`src/rtl/lock_controller.sv`:
```
// Two-button code lock supervisor: gates buttons to an external sequence detector,
// times entry attempts, the unlocked window and the failure lockout with one shared down-counter.
module lock_controller #(
    parameter int unsigned ENTRY_CYCLES   = 200,
    parameter int unsigned OPEN_CYCLES    = 1000,
    parameter int unsigned LOCKOUT_CYCLES = 5000,
    parameter int unsigned MAX_FAIL       = 3
) (
    input  logic       clk,
    input  logic       rst,
    input  logic       left,
    input  logic       right,
    input  logic       match,
    output logic       det_left,
    output logic       det_right,
    output logic       det_clr,
    output logic       unlocked,
    output logic       alarm,
    output logic [1:0] fail_cnt,
    output logic [1:0] state
);

    typedef enum logic [1:0] {
        ST_ARMED   = 2'd0,
        ST_ENTRY   = 2'd1,
        ST_OPEN    = 2'd2,
        ST_LOCKOUT = 2'd3
    } state_t;

    localparam logic [15:0] ENTRY_LOAD   = 16'(ENTRY_CYCLES - 1);
    localparam logic [15:0] OPEN_LOAD    = 16'(OPEN_CYCLES - 1);
    localparam logic [15:0] LOCKOUT_LOAD = 16'(LOCKOUT_CYCLES - 1);
    localparam logic [2:0]  MAX_FAIL_V   = 3'(MAX_FAIL);

    state_t      state_q, state_d;
    logic [15:0] timer_q, timer_d;
    logic [1:0]  fail_q, fail_d;
    logic        left_q, right_q;
    logic        det_clr_q, det_clr_d;
    logic        press;

    // Edge registers track the raw buttons in every state, so a button held
    // through an OPEN/LOCKOUT exit is already "seen" and cannot look like a press.
    assign press = (left & ~left_q) | (right & ~right_q);

    always_comb begin
        state_d   = state_q;
        timer_d   = timer_q;
        fail_d    = fail_q;
        det_clr_d = 1'b0;
        case (state_q)
            ST_ARMED: begin
                if (match) begin
                    state_d = ST_OPEN;
                    timer_d = OPEN_LOAD;
                    fail_d  = 2'd0;
                end else if (press) begin
                    state_d = ST_ENTRY;
                    timer_d = ENTRY_LOAD;
                end
            end
            ST_ENTRY: begin
                if (match) begin
                    state_d = ST_OPEN;
                    timer_d = OPEN_LOAD;
                    fail_d  = 2'd0;
                end else if (press) begin
                    timer_d = ENTRY_LOAD;
                end else if (timer_q == 16'd0) begin
                    if (({1'b0, fail_q} + 3'd1) == MAX_FAIL_V) begin
                        state_d = ST_LOCKOUT;
                        timer_d = LOCKOUT_LOAD;
                        fail_d  = MAX_FAIL_V[1:0];
                    end else begin
                        state_d = ST_ARMED;
                        fail_d  = fail_q + 2'd1;
                    end
                end else begin
                    timer_d = timer_q - 16'd1;
                end
            end
            ST_OPEN: begin
                if (timer_q == 16'd0) begin
                    state_d = ST_ARMED;
                end else begin
                    timer_d = timer_q - 16'd1;
                end
            end
            default: begin
                if (timer_q == 16'd0) begin
                    state_d = ST_ARMED;
                    fail_d  = 2'd0;
                end else begin
                    timer_d = timer_q - 16'd1;
                end
            end
        endcase
        if ((state_d == ST_ARMED) && (state_q != ST_ARMED)) begin
            det_clr_d = 1'b1;
        end
    end

    always_ff @(posedge clk) begin
        if (rst) begin
            state_q   <= ST_ARMED;
            timer_q   <= 16'd0;
            fail_q    <= 2'd0;
            left_q    <= 1'b0;
            right_q   <= 1'b0;
            det_clr_q <= 1'b1;
        end else begin
            state_q   <= state_d;
            timer_q   <= timer_d;
            fail_q    <= fail_d;
            left_q    <= left;
            right_q   <= right;
            det_clr_q <= det_clr_d;
        end
    end

    assign det_left  = left  & ~state_q[1];
    assign det_right = right & ~state_q[1];
    assign det_clr   = det_clr_q;
    assign unlocked  = (state_q == ST_OPEN);
    assign alarm     = (state_q == ST_LOCKOUT);
    assign fail_cnt  = fail_q;
    assign state     = state_q;

endmodule

```
`config.mk`:
```
export PLATFORM = ihp-sg13g2
export DESIGN_NAME = lock_controller
export DESIGN_NICKNAME = d
export VERILOG_FILES = /design/src/rtl/lock_controller.sv
export SDC_FILE = /design/constraint.sdc
export NUM_CORES = 1
export LEC_CHECK = 0
export BUFFER_PORTS_ARGS = -buffer_cell sg13g2_buf_2
export CORE_MARGIN = 18
export CORE_UTILIZATION = 53
export CTS_CLUSTER_SIZE = 4
export DETAILED_ROUTE_END_ITERATION = 8
export PLACE_DENSITY = 0.77
export SYNTH_ARGS = -nofsm -noshare
export SYNTH_HDL_FRONTEND = slang
export SYNTH_SLANG_ARGS = --single-unit
```
`constraint.sdc`:
```
create_clock -name clk -period 1.2 [get_ports clk]
set_input_delay 0.12 -clock clk [delete_from_list [all_inputs] [get_ports clk]]
set_output_delay 0.12 -clock clk [all_outputs]
set_load 0.01 [all_outputs]
```
==> metrics, run 1 <==
drt drc 0; Fmax 0.786 GHz; drt total wl between 5000 and 6000 um; RSZ-0062 raised after global routing true; failing checks negative setup slack; core area 4740 sq um; pins over their fanout limit 0; Die ar. between 10,000 and 15,000 sq um; area leader, netlist dfrbpq_1; Via density 6.02; Max Slew Vio Count 0; post-layout min period around 1.3 ns; Cell Area, Synth between 2000 and 3000 sq um; RD Place Congestion between 0.4 and 0.5; Initial Util 0.547; Reg2Reg Depth 7; outcome finished with violations; Clock Skew ~0.0078 ns; Setup CP Type reg2reg; setup slack, reg-to-reg -0.07 ns; share of cells above drive strength 1 0.187; Yosys reg bits 23; Yosys Warn Count 1; GRT overflow 0; cell row count 18; largest net degree at the start of global routing 9; Die H about 110 um; peak supply drop just over 5 mV; Max Buffers Root-to-Sink 2; Synth top area share 0.435; total CTS buffers 5; DP Wirelength 4250 um; Post-synth top cells a21oi_1, dfrbpq_1, nor2_1; final worst slack -0.0724 ns; min-delay worst type in2reg; Max H-tree Level 2; # fillers 240; required time worst endpoint 1.26 ns; worst r2r dst timer_q[7]; Max Cap Viol 0; antenna violations before repair 0; Hold Vio Cnt, Final 0; Synth Flop Type dfrbpq_1; CTS clk-pin slew, worst paths about 0.05 ns; element type at the critical path start flop; Gate Count Post-Synth 180; I/O pin count 14; Leak Pwr a little under 100 nW; nets around 270; final setup violation count 17; reg2reg start timer_q[2]; tap cells 0; CTS root buffer buf_4; Final Core Density 0.723; Clk Latency, worst-skew pair 0.20 ns; worst path arrival time about 1.3 ns; crit path capture timer_q[7]; hold_ws 0.0832 ns; Antenna Nets Post-Route 0; DR WL/cell between 20 and 25 um; Synth Area per Inst roughly 14 sq um; relative slew slack 0.892; Seq/Total Area, Yosys 0.435; diode count 0; CTS tree built; Worst setup EP type flop; # port buffers 13; global-route wire length before repair 9370 um; number of DRC markers in iteration 0 ~150; Die X 106 um; Final Cycle Share 1.06; PD cells roughly 520 nW/um^2; largest cells by area after synthesis dfrbpq_1, a21oi_1, o21ai_1; Layout Area Growth over Synthesis 32.1%; CP Max Fanout 5; worst setup path startpoint timer_q[2]; clk sinks 23; Vias roughly 1,600; Pre-antenna DRT Iters 4; synth unique cells 30; vias in the first global route around 1,600; GRT Util Overall 0.0769; Worst-Margin Slew around 0.27 ns
-- report_power, final --
part / switching (mW) / total, mW / internal, mW
Sequential: 0.0213 / 1.11 / 1.09
Combinational: 0.200 / 0.350 / 0.150
Clock: 0.177 / 0.333 / 0.156
-- cell usage in the layout (no fill, tap or decap), drive strengths merged, types with 9 or more instances in the layout --
| master | netlist | final |
|---|---|---|
| tiehi | 1 | 23 |
| a21oi | 24 | 24 |
| buf | 9 | 68 |
| o21ai | 19 | 19 |
| nor3 | 9 | 9 |
| nor2 | 20 | 20 |
| dfrbpq | 23 | 23 |
| inv | 9 | 10 |
| nor2b | 9 | 9 |
| nand2 | 13 | 13 |
-- flip-flops by register name, indices dropped and copies added, names as in the netlist --
| name | cells |
|---|---|
| det_clr | 1 |
| fail_cnt | 2 |
| left_q | 1 |
| right_q | 1 |
| state | 2 |
| timer_q | 16 |
-- per-layer routing --
layer,vias up,routed length (um),track usage
Metal1,797,-,-
Metal2,685,3300,0.211
Metal3,94,2100,0.104
Metal4,0,493,0.00792
Metal5,-,0,0
-- repair_timing --
item,4_1_cts,5_1_grt
setup endpoints to repair,19,20
pin swaps,9,15
hold buffers,0,0
setup buffers,9,1
gates resized for setup,10,16
-- cell type report --
cell class / count / area (sq um) / area share
clock buffer: 5 / 72.6 / 0.0212
inverter: 9 / 49.0 / 0.0143
sequential: 23 / 1130 / 0.331
tie: 23 / 167 / 0.0488
timing repair buffer: 63 / 581 / 0.170
clock inverter: 1 / 5.44 / 0.00159
multi-input combinational: 138 / 1420 / 0.414
-- stage by stage --
stage / total power, mW / std cells / TNS, ns / setup slack, ns / cell area (sq um)
detailed placement: 1.40 / 246 / -1.01 / -0.0883 / 3090
global placement: 1.39 / 246 / -0.0256 / -0.0114 / 3090
global route: 1.87 / 262 / -2.27 / -0.164 / 3420
finish: 1.79 / 262 / -0.737 / -0.0724 / 3420
floorplan: 1.30 / 202 / -0.988 / -0.0906 / 2750
CTS: 1.76 / 261 / 0 / 0.00000400 / 3320
-- worst max-delay path, cell delays in order (launching register included) --
cell and delay (ns):
dfrbpq_2 0.20, nor4_2 0.20, nand2_2 0.11, nor3_2 0.18
buf_2 0.14, a21oi_2 0.08, buf_8 0.10, a221oi_1 0.13
-- worst min-delay path by stage --
stage / slack (ns) / cells past startpoint / end / from
floorplan: 0.21 / 1 / left_q / left
global placement: 0.29 / 2 / right_q / right
detailed placement: 0.29 / 2 / left_q / left
CTS: 0.08 / 2 / left_q / left
global route: 0.07 / 2 / right_q / right
finish: 0.08 / 2 / right_q / right
-- cell families after synthesis --
family | Yosys count | synth area share
buf+inv | 18 | 0.0511
flops | 23 | 0.435
simple gates | 83 | 0.296
mux | 1 | 0.00700
other cells | 1 | 0.00280
compound gates | 54 | 0.209
No activity file was read; power rests on OpenSTA's default activity.
==> run 2, diff against run 1 <==
PLACE_DENSITY = 0.85   (was 0.77)
==> metrics, run 2 (synthesis gave the netlist of run 1 again) <==
Hold Vio Cnt, Final 0 (unchanged); Via density 5.90 (-1.9%); # fillers 218 (-9.2%); Die X 106 um (unchanged); Vias 1,564 (-0.76%); CTS tree built; Largest register FFs 16 (unchanged); DR WL/cell 20.0 um (-11%); drt drc 0 (unchanged); tap cells 0 (unchanged); Max H-tree Level 2 (unchanged); Die ar. 11,200 sq um (unchanged); RD Place Congestion 0.465 (+1.2%); Layout Area Growth over Synthesis 32.0% (about the same); Final Core Density 0.722 (about the same); hold_ws 0.0864 ns (+0.00320 ns); GRT Util Overall 0.0684 (-0.00854); vias in the first global route 1,458 (-6.5%); Setup CP Type reg2reg; Die H 106 um (unchanged); final worst slack -0.0911 ns (-0.0188 ns); CTS clk-pin slew, worst paths 0.04 ns (about the same); failing checks negative setup slack; required time worst endpoint 1.27 ns (about the same); DP Wirelength 3680 um (-13%); worst setup path startpoint timer_q[0]; element type at the critical path start flop; diode count 0 (unchanged); Clock Skew 0.00543 ns (-0.00238 ns); post-route cell area 3420 sq um (about the same); global-route wire length before repair 8240 um (-12%); I/O pin count 14 (unchanged); drt total wl 5310 um (-9.9%); share of cells above drive strength 1 0.196 (+0.00920); CTS root buffer buf_4; cell row count 18 (unchanged); Antenna Nets Post-Route 0 (unchanged); post-layout min period 1.29 ns (+0.0188 ns); number of DRC markers in iteration 0 111 (-28%); clk sinks 23 (unchanged); CP Max Fanout 4 (-1); Max Cap Viol 0 (unchanged); worst path arrival time 1.36 ns (+0.03 ns); Worst-Margin Slew 0.201 ns (-0.0702 ns); Max Buffers Root-to-Sink 2 (unchanged); core area 4740 sq um (unchanged); Multi-input gate area 1430 sq um (+1.0%); largest net degree at the start of global routing 9 (unchanged); Clk Latency, worst-skew pair 0.19 ns (about the same); RSZ-0062 raised after global routing true; reg2reg start timer_q[0]; outcome finished with violations; hold_buf cts 0 (unchanged); Power Total 1.76 mW (-1.6%); Pre-antenna DRT Iters 4 (unchanged); final setup violation count 11 (-6); commonest non-fill, non-tap cell in the layout buf_1; Worst setup EP type flop; # port buffers 13 (unchanged); antenna violations before repair 0 (unchanged); min-delay worst type in2reg; Reg area 1140 sq um (+0.48%); Max Slew Vio Count 0 (unchanged); Min-Delay Startpoint rst; Initial Util 0.547 (unchanged); Final Cycle Share 1.08 (+0.0156); total CTS buffers 5 (unchanged); Cell Area, Placed 3080 sq um (-0.29%); GRT overflow 0 (unchanged); nets 271 (+1.1%); peak supply drop 4.31 mV (-16%); most flop-heavy register timer_q; Fmax 0.775 GHz (-1.5%); commonest non-fill, non-tap cells in the layout buf_1, tiehi, a21oi_1, o21ai_1, nor2_1; PD cells 516 nW/um^2 (-1.5%); relative slew slack 0.920 (+0.0280); pins over their fanout limit 0 (unchanged); Leak Pwr 102 nW (+2.6%)
-- run 2: through the flow --
stage	std cells	setup TNS, ns	setup WS (ns)
global route	265	-1.91	-0.166
global placement	244	-0.0444	-0.0291
detailed placement	244	-0.269	-0.0581
CTS	258	0	0.00789
floorplan	202	-0.988	-0.0906
finish	265	-0.359	-0.0911
-- run 2: worst paths after layout --
kind | to | slack [ns] | cells after the start
worst min-delay path | fail_cnt[0] | 0.09 | 2
worst max-delay path | timer_q[13] | -0.09 | 9
worst max register to register | timer_q[13] | -0.09 | 9
worst min register to register | timer_q[6] | 0.31 | 2
-- run 2: worst max-delay path, cell delays in order (launching register included) --
cell and delay (ns):
dfrbpq_2 0.19, nor4_2 0.21, nand2_2 0.10, buf_2 0.10, buf_8 0.08, buf_1 0.11, nor3_2 0.13, nor2_1 0.06
o21ai_1 0.12, a21oi_2 0.08
-- run 2: layer usage --
layer,routed length [um],GRT usage,up-vias
Metal1,-,-,807
Metal2,2780,0.188,675
Metal3,2060,0.0937,82
Metal4,471,0.00484,0
Metal5,0,0,-
-- run 2: area by class of cell --
type	count	share of cell area
clock buffer	5	0.0212
tie	23	0.0488
multi-input combinational	138	0.418
sequential	23	0.333
inverter	9	0.0143
timing repair buffer	66	0.163
clock inverter	1	0.00159
-- run 2: timing repair --
action                                  4_1_cts  5_1_grt
gates resized for setup                       3       24
setup buffers                                 8       10
cloned                                        0        0
pin swaps                                     4       24
endpoints found under the setup margin       16       20
-- run 2: where the power goes --
part / internal [mW] / switching (mW)
logic: 0.142 / 0.194
clock network: 0.156 / 0.161
registers: 1.09 / 0.0219
total: 1.39 / 0.376
==> run 3, diff against run 2 <==
RECOVER_POWER = 100   (was not set)
==> metrics, run 3 (synthesis gave the netlist of run 1 again) <==
RD Place Congestion 0.465 (unchanged); Max Cap Viol 0 (unchanged); drt drc 0 (unchanged); commonest non-fill, non-tap cells in the layout buf_1, tiehi, a21oi_1, o21ai_1, nor2_1; Setup CP Type reg2reg; # port buffers 13 (unchanged); post-layout min period 1.30 ns (+0.00408 ns); Hold Vio Cnt, Final 0 (unchanged); vias in the first global route 1,458 (unchanged); Via density 5.92 (+0.26%); Max Buffers Root-to-Sink 2 (unchanged); RSZ-0062 raised after global routing true; CTS root buffer buf_4; Clk Latency, worst-skew pair 0.19 ns (about the same); final setup violation count 11 (unchanged); relative slew slack 0.920 (about the same); peak supply drop 4.30 mV (-0.10%); Die H 106 um (unchanged); PD cells 517 nW/um^2 (+0.27%); Fmax 0.772 GHz (-0.31%); min-delay worst type in2reg; largest net degree at the start of global routing 9 (unchanged); Initial Util 0.547 (unchanged); CP Max Fanout 4 (unchanged); I/O pin count 14 (unchanged); number of DRC markers in iteration 0 155 (+40%); Worst setup EP type flop; Final Cycle Share 1.08 (+0.00340); total CTS buffers 5 (unchanged); antenna violations before repair 0 (unchanged); pre-CTS setup slack -0.0581 ns (unchanged); global-route wire length before repair 8240 um (unchanged); clk sinks 23 (unchanged); cell row count 18 (unchanged); drt total wl 5290 um (-0.34%); GRT Util Overall 0.0684 (unchanged); pins over their fanout limit 0 (unchanged); diode count 0 (unchanged); CTS clk-pin slew, worst paths 0.05 ns (about the same); Die X 106 um (unchanged); GRT overflow 0 (unchanged); commonest non-fill, non-tap cell in the layout buf_1; Leak Pwr 101 nW (-0.84%); Pre-antenna DRT Iters 4 (unchanged); DP Wirelength 3680 um (unchanged); required time worst endpoint 1.27 ns (about the same); Clock Skew 0.00543 ns (+0.00000454 ns); share of cells above drive strength 1 0.155 (-0.0415); Max H-tree Level 2 (unchanged); final worst slack -0.0952 ns (-0.00408 ns); Vias 1,568 (+0.26%); tap cells 0 (unchanged); nets 271 (unchanged); failing checks negative setup slack; most flop-heavy register timer_q; Layout Area Growth over Synthesis 31.2%; Die ar. 11,200 sq um (unchanged); Max Slew Vio Count 0 (unchanged); CTS tree built; Antenna Nets Post-Route 0 (unchanged); Largest register FFs 16 (unchanged); outcome finished with violations; DR WL/cell 20.0 um (-0.34%); Worst-Margin Slew 0.201 ns (-0.000125 ns); core area 4740 sq um (unchanged); worst path arrival time 1.37 ns (about the same); hold_ws 0.0915 ns (+0.00507 ns); element type at the critical path start flop
run 3: worst paths after layout:
kind,start,to,slack (ns),cells after the start
worst max register to register,timer_q[0],timer_q[13],-0.1,9
worst min register to register,timer_q[6],timer_q[6],0.32,2
worst max-delay path,timer_q[0],timer_q[13],-0.1,9
worst min-delay path,left,left_q,0.09,2
run 3: area by class of cell:
| class | count | area (sq um) |
|---|---|---|
| multi-input cells | 138 | 1430 |
| repair buffers | 66 | 539 |
| flip-flops and latches | 23 | 1140 |
| fillers | 228 | 1340 |
| inverters | 9 | 49.0 |
| clock buffers | 5 | 72.6 |
| tie cells | 23 | 167 |
| clock inverters | 1 | 5.44 |
run 3: critical path, stage by stage (launching register included):
cell and delay (ns):
dfrbpq_2 0.19, nor4_2 0.22, nand2_2 0.10, buf_2 0.10
buf_8 0.07, buf_1 0.11, nor3_2 0.13, nor2_1 0.06
o21ai_1 0.12, a21oi_2 0.08
run 3: routing by layer:
metal   vias up  routed length [um]  GRT usage
Metal1      806                   -          -
Metal2      669                2730      0.188
Metal3       93                2040     0.0937
Metal4        0                 520    0.00484
Metal5        -                   0          0
run 3: power by group:
part	switching, mW	total (mW)	internal (mW)
Combinational	0.192	0.331	0.139
Clock	0.161	0.317	0.156
Sequential	0.0220	1.11	1.09
run 3: timing repair:
item                       CTS  global route
setup endpoints to repair   16            20
resized for setup            3            24
hold buffers                 0             0
pin swaps                    4            24
setup buffers                8            10
run 3: stage by stage:
step / util / cell area, sq um / cells / setup TNS, ns / total power, mW
6_report: 0.718 / 3400 / 265 / -0.370 / 1.76
5_1_grt: 0.718 / 3400 / 265 / -1.91 / 1.84
4_1_cts: 0.687 / 3250 / 258 / 0 / 1.73
3_5_place_dp: 0.651 / 3080 / 244 / -0.269 / 1.39
3_3_place_gp: 0.651 / 3080 / 244 / -0.0444 / 1.39
2_1_floorplan: - / 2750 / 202 / -0.988 / 1.30
